`config.mk`:
```
export PLATFORM = ihp-sg13g2
export DESIGN_NAME = rv32_lsu
export DESIGN_NICKNAME = d
export VERILOG_FILES = /design/src/rtl/rv32_mem_pkg.sv /design/src/rtl/rv32_lsu_align.sv /design/src/rtl/rv32_lsu.sv
export SDC_FILE = /design/constraint.sdc
export NUM_CORES = 1
export LEC_CHECK = 0
export BUFFER_PORTS_ARGS = -buffer_cell sg13g2_buf_2
export CELL_PAD_IN_SITES_DETAIL_PLACEMENT = 0
export CELL_PAD_IN_SITES_GLOBAL_PLACEMENT = 1
export CORE_AREA = 18 18 173 176
export CTS_CLUSTER_DIAMETER = 50
export DETAILED_ROUTE_END_ITERATION = 12
export DIE_AREA = 0 0 191 194
export PLACE_DENSITY = 0.8
export SKIP_LAST_GASP = 1
export SYNTH_ARGS = -nofsm -noshare
export SYNTH_HDL_FRONTEND = slang
export SYNTH_SLANG_ARGS = --single-unit
```
`constraint.sdc`:
```
create_clock -name clk -period 1.2 [get_ports clk]
set_input_delay 0 -clock clk [delete_from_list [all_inputs] [get_ports clk]]
set_output_delay 0 -clock clk [all_outputs]
set_load 0.005 [all_outputs]
```
`src/rtl/rv32_mem_pkg.sv`:
```
// Shared types for the RV32 memory-stage load/store unit.
//   rv32_mem_width_t  : access size of a load/store (byte, half, word)
//   rv32_lsu_state_t  : LSU transaction state (idle, bus request, result done)
package rv32_mem_pkg;

  typedef enum logic [1:0] {
    MemByte = 2'd0,
    MemHalf = 2'd1,
    MemWord = 2'd2
  } rv32_mem_width_t;

  typedef enum logic [1:0] {
    StIdle = 2'd0,
    StReq  = 2'd1,
    StDone = 2'd2
  } rv32_lsu_state_t;

endpackage

```
`src/rtl/rv32_lsu_align.sv`:
```
// Byte-lane alignment for the load/store unit. Purely combinational.
// Store side works on the access currently in the memory stage; load side works on the
// registered access whose bus word is being returned.
//   i_width, i_addr_lo, i_write, i_wdata : store-side access description
//   o_mask, o_wvalue                     : byte enables and lane-replicated store data
//   o_misaligned                         : access crosses its natural alignment
//   i_ld_width, i_ld_off, i_ld_zext      : registered load description
//   i_ld_word                            : raw 32-bit bus read word
//   o_ld_value                           : extracted and extended load result
module rv32_lsu_align
  import rv32_mem_pkg::*;
(
  input  rv32_mem_width_t i_width,
  input  logic [1:0]      i_addr_lo,
  input  logic            i_write,
  input  logic [31:0]     i_wdata,
  output logic [3:0]      o_mask,
  output logic [31:0]     o_wvalue,
  output logic            o_misaligned,
  input  rv32_mem_width_t i_ld_width,
  input  logic [1:0]      i_ld_off,
  input  logic            i_ld_zext,
  input  logic [31:0]     i_ld_word,
  output logic [31:0]     o_ld_value
);

  logic [31:0] w_shifted;

  always_comb begin
    o_mask       = 4'b0000;
    o_wvalue     = i_wdata;
    o_misaligned = 1'b0;
    case (i_width)
      MemByte: begin
        o_mask   = 4'b0001 << i_addr_lo;
        o_wvalue = {4{i_wdata[7:0]}};
      end
      MemHalf: begin
        o_mask       = 4'b0011 << i_addr_lo;
        o_wvalue     = {2{i_wdata[15:0]}};
        o_misaligned = i_addr_lo[0];
      end
      default: begin
        o_mask       = 4'b1111;
        o_misaligned = (i_addr_lo != 2'b00);
      end
    endcase
    // Loads never enable byte writes.
    if (!i_write) begin
      o_mask = 4'b0000;
    end
  end

  always_comb begin
    w_shifted = i_ld_word >> {i_ld_off, 3'b000};
    case (i_ld_width)
      MemByte: o_ld_value = {{24{~i_ld_zext & w_shifted[7]}}, w_shifted[7:0]};
      MemHalf: o_ld_value = {{16{~i_ld_zext & w_shifted[15]}}, w_shifted[15:0]};
      default: o_ld_value = w_shifted;
    endcase
  end

endmodule

```
`src/rtl/rv32_lsu.sv`:
```
// RV32 memory-stage load/store unit. Turns one load/store into a single valid/ready bus
// transaction, aligns byte lanes, extends load data and requests a pipeline stall until
// the access completes.
//   clk, reset_n                       : clock, asynchronous active-low reset
//   read_en_in, write_en_in            : load / store present in the stage
//   width_in, zero_extend_in           : access size, unsigned load
//   address_in, write_value_in         : effective address, store data (low bits)
//   stall_in, flush_in                 : hold / squash from the hazard unit
//   read_value_out                     : extended load result, valid in DONE
//   mem_stall_req_out                  : access not yet complete
//   misaligned_out                     : access is misaligned, bus untouched
//   bus_*                              : word-addressed valid/ready data bus
module rv32_lsu
  import rv32_mem_pkg::*;
(
  input  logic            clk,
  input  logic            reset_n,
  input  logic            read_en_in,
  input  logic            write_en_in,
  input  rv32_mem_width_t width_in,
  input  logic            zero_extend_in,
  input  logic [31:0]     address_in,
  input  logic [31:0]     write_value_in,
  input  logic            stall_in,
  input  logic            flush_in,
  output logic [31:0]     read_value_out,
  output logic            mem_stall_req_out,
  output logic            misaligned_out,
  output logic [31:0]     bus_address_out,
  output logic            bus_valid_out,
  output logic            bus_write_out,
  output logic [3:0]      bus_write_mask_out,
  output logic [31:0]     bus_write_value_out,
  input  logic            bus_ready_in,
  input  logic [31:0]     bus_read_value_in
);

  rv32_lsu_state_t r_state, w_state_next;
  logic            r_drop, w_drop_next;
  logic [31:0]     r_addr;
  logic [3:0]      r_mask;
  logic [31:0]     r_wdata;
  logic            r_write;
  rv32_mem_width_t r_width;
  logic            r_zext;
  logic [1:0]      r_off;
  logic [31:0]     r_read_value;

  logic            w_access;
  logic            w_issue;
  logic            w_capture;
  logic [3:0]      w_mask;
  logic [31:0]     w_wvalue;
  logic            w_misaligned;
  logic [31:0]     w_ld_value;

  rv32_lsu_align u_align (
    .i_width      (width_in),
    .i_addr_lo    (address_in[1:0]),
    .i_write      (write_en_in),
    .i_wdata      (write_value_in),
    .o_mask       (w_mask),
    .o_wvalue     (w_wvalue),
    .o_misaligned (w_misaligned),
    .i_ld_width   (r_width),
    .i_ld_off     (r_off),
    .i_ld_zext    (r_zext),
    .i_ld_word    (bus_read_value_in),
    .o_ld_value   (w_ld_value)
  );

  // Only flag misalignment when there is actually an access in the stage.
  assign misaligned_out = (read_en_in | write_en_in) & w_misaligned;
  assign w_access       = (read_en_in | write_en_in) & ~flush_in & ~misaligned_out;

  // While a dropped transaction is still on the bus, this holds a new access back too.
  assign mem_stall_req_out = w_access & ((r_state == StIdle) | (r_state == StReq));

  always_comb begin
    w_state_next = r_state;
    w_drop_next  = r_drop;
    w_issue      = 1'b0;
    w_capture    = 1'b0;
    unique case (r_state)
      StIdle: begin
        if (w_access) begin
          w_issue      = 1'b1;
          w_state_next = StReq;
        end
      end
      StReq: begin
        // The bus transaction is never aborted; a flush only discards its result.
        if (bus_ready_in) begin
          w_drop_next = 1'b0;
          if (r_drop || flush_in) begin
            w_state_next = StIdle;
          end else begin
            w_capture    = 1'b1;
            w_state_next = StDone;
          end
        end else if (flush_in) begin
          w_drop_next = 1'b1;
        end
      end
      StDone: begin
        if (!stall_in || flush_in) begin
          w_state_next = StIdle;
        end
      end
      default: w_state_next = StIdle;
    endcase
  end

  always_ff @(posedge clk or negedge reset_n) begin
    if (!reset_n) begin
      r_state <= StIdle;
      r_drop  <= 1'b0;
    end else begin
      r_state <= w_state_next;
      r_drop  <= w_drop_next;
    end
  end

  always_ff @(posedge clk or negedge reset_n) begin
    if (!reset_n) begin
      r_addr       <= '0;
      r_mask       <= '0;
      r_wdata      <= '0;
      r_write      <= 1'b0;
      r_width      <= MemByte;
      r_zext       <= 1'b0;
      r_off        <= '0;
      r_read_value <= '0;
    end else begin
      if (w_issue) begin
        r_addr  <= {address_in[31:2], 2'b00};
        r_mask  <= w_mask;
        r_wdata <= w_wvalue;
        r_write <= write_en_in;
        r_width <= width_in;
        r_zext  <= zero_extend_in;
        r_off   <= address_in[1:0];
      end
      if (w_capture) begin
        r_read_value <= w_ld_value;
      end
    end
  end

  assign bus_valid_out       = (r_state == StReq);
  assign bus_address_out     = r_addr;
  assign bus_write_out       = r_write;
  assign bus_write_mask_out  = r_mask;
  assign bus_write_value_out = r_wdata;
  assign read_value_out      = r_read_value;

endmodule

```
==> results of run 1 <==
-- cell usage after synthesis --
| library cell | instances |
|---|---|
| sg13g2_mux4_1 | 1 |
| sg13g2_nor3_1 | 1 |
| sg13g2_nor2_2 | 2 |
| sg13g2_nand2b_1 | 10 |
| sg13g2_a221oi_1 | 7 |
| sg13g2_inv_1 | 26 |
| sg13g2_a21oi_1 | 39 |
| sg13g2_nand4_1 | 1 |
| sg13g2_nand3_1 | 2 |
| sg13g2_nor2b_2 | 1 |
| sg13g2_and2_1 | 9 |
| sg13g2_nor2b_1 | 9 |
| sg13g2_o21ai_1 | 35 |
| sg13g2_or2_1 | 5 |
| sg13g2_nand2_1 | 33 |
| sg13g2_mux2_1 | 103 |
| sg13g2_buf_1 | 16 |
| sg13g2_buf_16 | 8 |
| sg13g2_a22oi_1 | 19 |
| sg13g2_buf_8 | 2 |
| sg13g2_tielo | 1 |
| sg13g2_buf_2 | 8 |
| sg13g2_a21o_1 | 1 |
| sg13g2_dfrbpq_1 | 107 |
| sg13g2_buf_4 | 3 |
| sg13g2_nor2_1 | 18 |
-- final cells by class --
type,instances,area (um^2),share of cell area
Tie cell,2,14.52,0.001069
Clock inverter,5,27.22,0.002003
Multi-Input combinational cell,296,3642,0.2681
Clock buffer,17,749.3,0.05516
Inverter,26,141.5,0.01042
Timing Repair Buffer,352,3765,0.2771
Sequential cell,107,5245,0.3861
-- layer usage --
| metal | track usage | wire length [um] | vias to the layer above |
|---|---|---|---|
| Metal1 | - | - | 2371 |
| Metal2 | 0.2036 | 12450 | 1999 |
| Metal3 | 0.1375 | 11050 | 45 |
| Metal4 | 0 | 161 | 0 |
| Metal5 | 0 | 0 | - |
-- cells by family (layout without fill, tap and decap cells) --
kind of cell	count (synthesis)	after routing	share of synthesized area
other cells	1	2	0.0007502
compound gates	101	101	0.1025
mux	104	104	0.1971
simple gates	91	91	0.07671
buf+inv	63	400	0.08103
flops	107	107	0.5419
-- power by group through the flow --
stage / clock network, mW / registers, mW / logic (mW)
4_1_cts: 3.07 / 7.10 / 3.07
6_report: 3.00 / 7.09 / 3.08
3_5_place_dp: 0 / 7.13 / 2.91
3_3_place_gp: 0 / 7.12 / 2.86
5_1_grt: 3.17 / 7.21 / 3.35
2_1_floorplan: 0 / 6.99 / 1.45
-- state kept, by name, indices dropped and copies added (netlist names) --
register	count
bus_address_out	30
bus_write_mask_out	4
bus_write_out	1
bus_write_value_out	32
r_drop	1
r_off	2
r_state	2
r_width	2
r_zext	1
read_value_out	32
-- worst min-delay path by stage --
stage | from | endpoint | slack (ns)
floorplan | bus_ready_in | r_drop$_DFFE_PN0P_ | 0.07
global placement | bus_ready_in | r_drop$_DFFE_PN0P_ | 0.15
CTS | write_value_in[13] | bus_write_value_out[13]$_DFFE_PN0P_ | 0.002
finish | write_value_in[13] | bus_write_value_out[13]$_DFFE_PN0P_ | 0.01
detailed placement | bus_ready_in | r_drop$_DFFE_PN0P_ | 0.16
global route | write_value_in[13] | bus_write_value_out[13]$_DFFE_PN0P_ | 0.007
-- timing repair --
item / 4_1_cts / 5_1_grt
setup buffers: 0 / 4
setup endpoints to repair: 0 / 44
endpoints found under the hold margin: 80 / 0
resized for setup: 0 / 2
hold buffers: 77 / 0
-- through the flow --
step	hold WS (ns)	setup TNS, ns	setup WS [ns]
3_5_place_dp	0.1571	0	0.02781
4_1_cts	0.001773	0	0.01575
3_3_place_gp	0.1522	0	0.06502
6_report	0.01474	0	0.07592
2_1_floorplan	0.07153	0	0.2059
5_1_grt	0.006588	-0.01199	-0.01107
-- worst register-to-register path, delay by kind of cell, from the launching register on --
| family | cells | stage delay, ns |
|---|---|---|
| AOI/OAI and AO/OA | 1 | 0.13 |
| muxes | 1 | 0.13 |
| buffers and inverters | 3 | 0.46 |
| DFF | 1 | 0.29 |
==> results.txt, run 1 <==
Number of failing hold endpoints at the final stage: 0. The overall fraction of global-route tracks in use was 0.08335; the sum of buffers and inverters on the critical path was 3. The worst register-to-register path has a setup slack of 0.08 ns. For the pin with the worst max-slew slack, the measured transition is 0.2750 ns. In this run, synthesis produced a sequential element count of 107. Clock skew on the completed layout was measured at 0.003670 ns. The fraction of post-synthesis cell area in the top cell type by area was 0.5419.

Setup violations remaining at the end of the flow were counted as 0. In the final design database the tool counted 908 nets. The startpoint identified for the worst register-to-register timing path is r_off[0]$_DFFE_PN0P_.

The cell repeated most along the worst path is sg13g2_buf_1. For the worst slew margin relative to its limit, the log shows 0.8903. The kind of path behind the tightest hold check is primary input to flip-flop. The synthesized netlist occupies a cell area of 0.009674 mm^2.

Setup repair after global routing could not meet its margin everywhere. The maximum operating frequency came out at 0.8896 GHz. The sequential element share of the synthesized area came out at 0.5419. The clock net in this run drives a total of 107 sinks. Number of buffers inserted by port buffering: 207.

Power density of the placed cells: 969.1 mW/mm^2. The share of post-route cells with drive strength above 1 works out to 0.3106. The tools report the sequential share of power as 0.538. The count of yosys warnings during synthesis was 1. For this design the top-level I/O count stands at 210.

After floorplanning, the core was sized to cover 0.02395 mm^2. The wire-length estimate of the detail-placed layout is 18.17 mm. After detailed routing, the average wire length per cell comes to 29.39 um.

The maximum net fanout on the critical path was 8. Cell count of the worst hold path: 3. Capture point of the critical path: read_value_out[3]$_DFFE_PN0P_. The average instance in the mapped netlist occupies 20.72 um^2. The number of global-route vias before repair is 4808, and the post-route cell area is 0.01358 mm^2. STA classifies the critical path startpoint as a flip-flop. Among all stages on the critical path, the largest delay is contributed by sg13g2_dfrbpq_1. After detailed routing, the number of vias per cell comes to 5.484. The design received a total of 0 well taps at floorplan.

The worst register-to-register path has a depth of 5. The tools report the number of design rule violations left after detail routing as 0. For the portion of total power attributed to the clock network, the log shows 0.228. Final worst-path cycle share: 0.9367. The final reports fail on max-fanout violations.

Buffers inserted during clock tree synthesis total 17. The die area was 0.03705 mm^2. Total power for the finished layout comes to 13.16 mW.

The logs give 2.789 mW for the switching power of the nets and 702 for the placed cell count. The antenna diode count came out at 0. The relative area change from synthesis to final layout works out to 40.42%.

The library cells used most frequently in the layout, excluding fill and tap cells, are sg13g2_buf_2, sg13g2_dfrbpq_1, sg13g2_mux2_1. The layout has 1251 filler cells. The time the final worst path needs with I/O delays and setup came out at 1.124 ns.

In this run the number of H-tree levels came out at 4. The first-pass GRT wire length is 34.53 mm. The flow ran to the end, but the final reports show violations. Summed over all layers, the global routing overflow is 0. Synthesis handed over a netlist of 467 instances. For the worst setup path, the data required time is 1.37 ns.

The maximum number of buffers from clock root to sink is 2. The tools report the critical path endpoint category as a flip-flop. The cell type with the highest aggregate area in the netlist was sg13g2_dfrbpq_1. The first routing iteration left 243 violations. The share of total power in combinational logic is 0.234, and the vertical extent of the die is 194 um.

TritonCTS built the clock tree. In this run the worst setup path begins at r_off[0]$_DFFE_PN0P_. The number of max-fanout violations in the final report came out at 1.

The maximum ir drop on the vdd rail was 0.008448 V. After clock tree synthesis, the clock-pin slew on the worst setup and hold paths is 0.03 ns. The final core utilization is 0.5671.

The effective utilization at floorplan is 0.4039. The congestion estimate from routability-driven global placement came to 0.6033. The tools report the clock root buffer as sg13g2_buf_8. On the critical path the largest part of the delay comes from buffers and inverters. Row generation in the floorplan step produced 41 rows. The tools report the capture instance of the worst register-to-register path as read_value_out[3]$_DFFE_PN0P_.

Traced cell by cell, the critical path runs through buf_8 -> buf_1 -> buf_1 -> o21ai_1 -> mux2_1. The number of max-cap violations is 0, and the total internal power is 10.37 mW. The via count was 4415. The pin count of the biggest net entering global routing was 17. Final instance count without filler cells: 805. The switching fraction of total power came out at 0.2118. The run gives 0 as the max-slew violation total from the final report.

Routed wire length: 23.66 mm. The number of antenna violations at the first check in global routing was 0; the highest cell delay on the worst timing path was 0.29 ns. The number of unique standard cell types used by synthesis is 26. The setup path with the least slack is of type flip-flop to flip-flop.

Leaving out fill and tap cells, the most frequent cell in the layout is sg13g2_buf_2. The logs give 0.01152 mm^2 for the instance area after placement and 1.30 ns for the data arrival time at the worst-slack endpoint. For this design the static power due to leakage is 769.1 nW. The detail route stage leaves a number of antenna-violating nets equal to 0. Clock latency reported for the late side of the worst-skew pair: 0.29 ns. Ranked by total cell area, the synthesized netlist is headed by sg13g2_dfrbpq_1, sg13g2_mux2_1, sg13g2_buf_16. Number of optimization iterations in the first detailed-route pass: 6.

The critical path crosses 5 cells after its start point. The x dimension of the die came out at 191 um.
Note: power is estimated with default switching activity, not from simulation.
==> run 2, diff against run 1 <==
- CTS_BUF_LIST: default -> sg13g2_buf_2
- PLACE_DENSITY: 0.8 -> 0.9
- RECOVER_POWER: default -> 25
==> run 2 against run 1 <==
Net effect:
- the run still ends with max-fanout violations unresolved
- sequential share of layout area is 0.28 points higher
- register-to-register slack worse by 0.02 ns
- first-iteration DRC count rose by 23%
- critical path depth is 3 higher
- worst hold slack improved by 0.042 ns
- non-clock buffer count up 31
- wire length grew 8.7%
- final cell count up 3.9%
- combinational power rose by 5%
- critical endpoint is now bus_write_value_out[7]$_DFFE_PN0P_
- largest cell class unchanged
- highest routed layer unchanged
==> results.txt, run 2 (same netlist as run 1, synthesis figures left out) <==
The tools report the sum of Metal3 wire segment lengths after detailed routing as 11.30 mm. The flow ran to the end, but the final reports show violations. The time the final worst path needs with I/O delays and setup works out to 1.195 ns. Routability-driven placement finished with a final weighted congestion of 0.6029.

The data arrival time at the worst-slack endpoint was 1.41 ns. The critical path is of the primary input to flip-flop type. For the via count, the log shows 4747. Half-perimeter wire length of the detailed placement result: 18.65 mm. Kind of path behind the tightest hold check: primary input to flip-flop.

For this design the top-level I/O count stands at 210. The tools report the critical path endpoint category as a flip-flop. Maximum number of buffers from clock root to sink: 2. The share of post-route cells with drive strength above 1 works out to 0.3026. In this run the remaining antenna-violating nets after routing total 0. The overall fraction of global-route tracks in use was 0.09065. The first TritonRoute pass finished after 4 iterations. The power density of the placed cells is 837.2 mW/mm^2. TritonCTS built the clock tree. The relative area change from synthesis to final layout is 39.42%, and the number of design rule violations left after detail routing is 0. The max-slew violation total from the final report is 0. In the final design database the tool counted 939 nets. The floorplan step defined a die boundary enclosing 0.03705 mm^2. Most common cell after layout, fill and taps aside: sg13g2_buf_2.

At the placement stage, the worst setup path has a slack of 0.01775 ns. The tools report the clock root buffer as sg13g2_buf_2. The worst slew margin relative to its limit was 0.8823. The wire length per cell works out to 30.76 um. For the share of total power in combinational logic, the log shows 0.285. The run gives 17 as the pin count of the biggest net entering global routing. Setup slack on the critical path of the routed design comes to 0.004824 ns. Input and output buffers added on the ports amount to 207. Between clock sinks in the finished design, the worst skew comes to 0.02510 ns.

After floorplanning, the core was divided into 41 placement rows. The signal on the critical path passes through dlygate4sd3_1 -> buf_2 -> o21ai_1 -> nand4_1 -> buf_2 -> or2_1 -> buf_4 -> mux2_1. The clock-pin slew on the worst setup and hold paths came out at 0.08 ns.

For this design, the slowest cell found on the critical path is sg13g2_dlygate4sd3_1. The vertical extent of the die was 194 um. The logs give 0 for the antenna diode count and 0 for the aggregate global routing overflow. Sequential share of power: 0.622.

The effective utilization at floorplan came out at 0.4039. The required arrival time at the worst endpoint was 1.42 ns. The cell repeated most along the worst path was sg13g2_buf_2.

The number of vias per cell after detailed routing is 5.678, and the number of max-cap violations is 0. Setup violations remaining at the end of the flow were counted as 0. In this run the horizontal extent of the chip is 191 um. For this design the static power due to leakage is 772.7 nW. Number of max-fanout violations in the final report: 1. Highest cell delay on the worst timing path: 0.36 ns. The portion of total power attributed to the clock network was 0.092; the maximum ir drop on the vdd rail was 0.01273 V. Switching fraction of total power: 0.2337.

The final reports fail on max-fanout violations. The final worst-path cycle share is 0.9960, and the clock sink count is 107. The library cells used most frequently in the layout, excluding fill and tap cells, are sg13g2_buf_2, sg13g2_dfrbpq_1, sg13g2_dlygate4sd3_1. For the total internal power, the log shows 8.652 mW. The clock latency reported for the late side of the worst-skew pair is 0.36 ns. Wire segments on Metal4 add up to 871 um in the final route.

The number of DRC markers after the initial detailed-route iteration came out at 298. The worst-case hold slack was 0.05627 ns; the number of failing hold endpoints at the final stage was 0. Tap insertion was completed with 0 tapcells. The H-tree generated during clock tree synthesis spans 4 levels. Metal2 routed wirelength after detailed routing: 13.54 mm. The routed wire length is 25.72 mm. The transition time at the pin with the least slew margin works out to 0.2950 ns. The logs give 0.8367 GHz for the maximum operating frequency and 0.02395 mm^2 for the area of the core region.

TritonCTS created 17 clock buffers. The maximum net fanout on the critical path is 8. The logs give 0.5631 for the final core utilization and 5029 for the number of global-route vias before repair. STA classifies the critical path startpoint as a primary input. The overall power came out at 11.29 mW.

The switching power of the nets is 2.639 mW, and the number of antenna violations at the first check in global routing is 0. The first global-routing pass estimated 37.62 mm of wire. Setup repair after global routing left no endpoint under its margin. Summed over all failing endpoints, the final setup total negative slack is 0 ns.
-- run 2: power by group through the flow --
stage / Combinational [mW] / Sequential (mW) / Clock [mW]
floorplan: 1.45 / 6.99 / 0
global placement: 2.90 / 7.08 / 0
detailed placement: 2.97 / 7.10 / 0
CTS: 3.18 / 7.01 / 1.08
global route: 3.52 / 7.13 / 1.19
finish: 3.22 / 7.03 / 1.04
-- run 2: worst paths after layout --
kind	slack [ns]	depth (start not counted)	end	startpoint
worst max-delay path	0.005	8	bus_write_value_out[7]$_DFFE_PN0P_	address_in[0]
worst min-delay path	0.06	4	read_value_out[10]$_DFFE_PN0P_	bus_read_value_in[10]
worst max register to register	0.06	6	bus_write_value_out[7]$_DFFE_PN0P_	r_state[1]$_DFFE_PN0P_
worst min register to register	0.30	2	read_value_out[11]$_DFFE_PN0P_	read_value_out[11]$_DFFE_PN0P_
max in group asynchronous	0.28	4	read_value_out[21]$_DFFE_PN0P_	reset_n
min in group asynchronous	0.39	2	bus_address_out[2]$_DFFE_PN0P_	reset_n
-- run 2: final cells by class --
| class | count | area (um^2) |
|---|---|---|
| fillers | 1220 | 10470 |
| flip-flops and latches | 107 | 5245 |
| repair buffers | 383 | 4257 |
| multi-input cells | 296 | 3649 |
| clock buffers | 17 | 154.2 |
| inverters | 26 | 141.5 |
| clock inverters | 5 | 27.22 |
| tie cells | 2 | 14.52 |
-- run 2: per-stage QoR --
step | std cells | cell area [um^2]
finish | 836 | 13490
global route | 836 | 13490
floorplan | 468 | 9682
CTS | 826 | 13370
global placement | 705 | 11570
detailed placement | 705 | 11570
-- run 2: critical path: cells and delay by family --
family                 cells  cell delay (ns)
multiplexers               1             0.14
buffers and inverters      4             0.76
AND/OR/NAND/NOR            2             0.35
AO/OA/AOI/OAI              1             0.15
-- run 2: timing repair --
action	4_1_cts	5_1_grt
hold buffers	99	5
setup buffers	0	5
pin swaps	2	2
setup endpoints to repair	21	64
resized for setup	1	11
endpoints found under the hold margin	105	5
-- run 2: metal layers --
| layer | part of all wire | track usage | up-vias |
|---|---|---|---|
| Metal2 | 0.53 | 0.2310 | 2173 |
| Metal5 | 0 | 0 | - |
| Metal1 | - | - | 2432 |
| Metal3 | 0.44 | 0.1408 | 142 |
| Metal4 | 0.034 | 0.001843 | 0 |
==> run 3, diff against run 2 <==
- CORE_AREA: 18 18 173 176 -> 18 18 181 184
- DIE_AREA: 0 0 191 194 -> 0 0 199 202
- PLACE_DENSITY: 0.9 -> 0.86
- clock period: 1.2 -> 1 ns (I/O delays scaled with it)
==> run 3 against run 2 <==
Net effect:
- the run ends with max-fanout violations, negative setup slack unresolved
- core utilization fell by 2.3 points
- combinational power grew 34%
- power grew 24%
- critical path depth down 2
- clock power up 20%
- sequential power rose by 20%
- via count rose by 4.3%
- largest power group unchanged
- final area rose by 5.9%
- non-clock buffer count rose by 29
- worst hold slack worse by 0.027 ns
- largest cell class unchanged
==> results.txt, run 3 (same netlist as run 1, synthesis figures left out) <==
The cell sitting at the root of the clock tree is a sg13g2_buf_2. The worst register-to-register path has a depth of 6. Routability-driven placement finished with a final weighted congestion of 0.5893. The tools report the routed wire length as 26.80 mm. TritonCTS built the clock tree. The most critical setup path has its startpoint at r_state[1]$_DFFE_PN0P_. For the final setup slack of the worst path, the log shows -0.05177 ns. Final hold analysis gives a worst-case slack of 0.02907 ns.

The tools report the effective utilization at floorplan as 0.3658. Leaving out fill and tap cells, the most frequent cells in the layout are sg13g2_buf_2, sg13g2_dfrbpq_1, sg13g2_mux2_1. The maximum operating frequency came out at 0.9508 GHz. The start of the worst register-to-register path is r_state[1]$_DFFE_PN0P_. The worst slew margin relative to its limit was 0.8738; the number of design rule violations left after detail routing was 0.

Once detail routing completed, the nets flagged for antenna violations numbered 0. STA classifies the critical path startpoint as a flip-flop. The wire length per cell is 30.98 um. In this run the core area contains 43 standard-cell rows.

The library cell used most frequently in the layout, excluding fill and tap cells, is sg13g2_buf_2. In this run the standard cell core region covers 0.02645 mm^2. The pin count of the biggest net entering global routing is 17, and the H-tree depth is 4. After detailed routing, the number of vias per cell comes to 5.721.

On the final layout, the worst clock skew is 0.01224 ns. The number of optimization iterations in the first detailed-route pass is 4, and the data arrival time at the worst-slack endpoint is 1.30 ns. During placement, the flow inserted port buffers numbering 207. The maximum ir drop on the vdd rail is 0.009742 V. Setup violations remaining at the end of the flow were counted as 85. The transition time at the pin with the least slew margin came out at 0.3165 ns.

From synthesis to final layout, the design area changed by 47.64%. No sink is reached through more buffers than the 2 on the longest clock path. The total overflow left after global routing is 0. The flow ran to the end, but the final reports show violations. The run gives 19.68 mm as the half-perimeter wire length of the detailed placement result. During tapcell insertion the tool placed 0 well taps.

The worst setup path is captured at a flip-flop. The run gives 0 as the number of antenna violations at the first check in global routing. The final worst-path cycle share is 1.052, and the register-to-register path setup slack is -0.05 ns. The kind of path behind the tightest hold check is primary input to flip-flop.

The number of global-route vias before repair was 5303. The first-pass GRT wire length was 39.90 mm; the antenna diode count was 0. The die covers 0.04020 mm^2. The tool flagged a number of max-cap violations equal to 0. STA puts the critical path data required time at 1.25 ns. Counting I/O delays and the setup requirement, the final critical path takes 1.052 ns.

The max-slew violation total from the final report was 0. Summed over all cells, the static leakage comes to 895.1 nW. Measured along the y axis, the die boundary spans 202 um. The clock sink count is 107, and the maximum net fanout on the critical path is 8.

The share of post-route cells with drive strength above 1 is 0.3376, and the number of failing hold endpoints at the final stage is 0. The setup path with the least slack is of type flip-flop to flip-flop. Via count: 4949. After clock tree synthesis, the clock-pin slew on the worst setup and hold paths is 0.09 ns. Overall power consumption after layout is estimated at 13.98 mW.

The tools report the number of DRC markers after the initial detailed-route iteration as 241. Counting the buffers created by CTS gives 17. Capture instance of the worst register-to-register path: bus_write_value_out[6]$_DFFE_PN0P_. The power density of the placed cells is 978.5 mW/mm^2. The tools report the setup TNS after final layout as -2.085 ns.

The later pin in the worst-skew pair is clocked with a latency of 0.37 ns. During I/O placement, the number of pins put on the boundary was 210. The run gives 0.5400 as the final core utilization.

Setup repair after global routing could not meet its margin everywhere. For the overall fraction of global-route tracks in use, the log shows 0.08738. After the last flow step, the layout net total stands at 968. For the number of max-fanout violations in the final report, the log shows 1. The final reports fail on max-fanout violations, negative setup slack. Counting instances, the worst hold path has a depth of 4.

The x dimension of the die works out to 199 um. The most critical setup path has its endpoint at bus_write_value_out[6]$_DFFE_PN0P_.
run 3: cell types whose count changed in the layout (fill, tap and decap cells not counted), sizes merged:
cell	change
buf	+31
dlygate4sd3	-2
run 3: layout make-up:
class | count | area (um^2)
inverter | 26 | 145.2
clock inverter | 5 | 27.22
clock buffer | 17 | 154.2
fill | 1398 | 12170
tie | 2 | 14.52
multi-input combinational | 296 | 3665
sequential | 107 | 5247
timing repair buffer | 412 | 5030
run 3: stage by stage:
step           worst slack (ns)  cell area, um^2  std cells
6_report               -0.05177            14280        865
5_1_grt                 -0.1342            14280        865
4_1_cts                -0.06557            14050        853
3_5_place_dp            -0.2685            11880        726
3_3_place_gp           -0.06994            11870        724
2_1_floorplan          0.005914             9682        468
run 3: how the worst min path moves through the flow:
| stage | from | endpoint | slack (ns) |
|---|---|---|---|
| floorplan | bus_ready_in | r_drop$_DFFE_PN0P_ | 0.07 |
| global placement | bus_ready_in | r_drop$_DFFE_PN0P_ | 0.16 |
| detailed placement | bus_ready_in | r_drop$_DFFE_PN0P_ | 0.16 |
| CTS | address_in[0] | r_off[0]$_DFFE_PN0P_ | 0.003 |
| global route | bus_read_value_in[12] | read_value_out[12]$_DFFE_PN0P_ | 0.01 |
| finish | bus_read_value_in[12] | read_value_out[12]$_DFFE_PN0P_ | 0.03 |
run 3: worst max-delay path: stages, from the launching register on:
cell and delay, ns:
sg13g2_dfrbpq_2 0.21, sg13g2_nor2_2 0.04, sg13g2_nand4_1 0.13, sg13g2_buf_2 0.14
sg13g2_or2_2 0.17, sg13g2_buf_8 0.10, sg13g2_mux2_1 0.13
run 3: timing repair:
action | CTS | global route
setup buffers | 10 | 7
hold buffers | 97 | 5
endpoints found under the setup margin | 101 | 106
pin swaps | 25 | 9
gates resized for setup | 35 | 20
hold endpoints to repair | 101 | 5
run 3: metal layers:
metal / vias up / global-route usage / wire length (um)
Metal5: - / 0 / 0
Metal1: 2489 / - / -
Metal2: 2349 / 0.2205 / 14670
Metal3: 111 / 0.1364 / 11560
Metal4: 0 / 0.0006452 / 566
run 3: where the power goes:
| group | internal (mW) | total [mW] | switching, mW |
|---|---|---|---|
| clock | 0.350 | 1.25 | 0.899 |
| sequential | 7.80 | 8.42 | 0.624 |
| combinational | 2.57 | 4.30 | 1.74 |
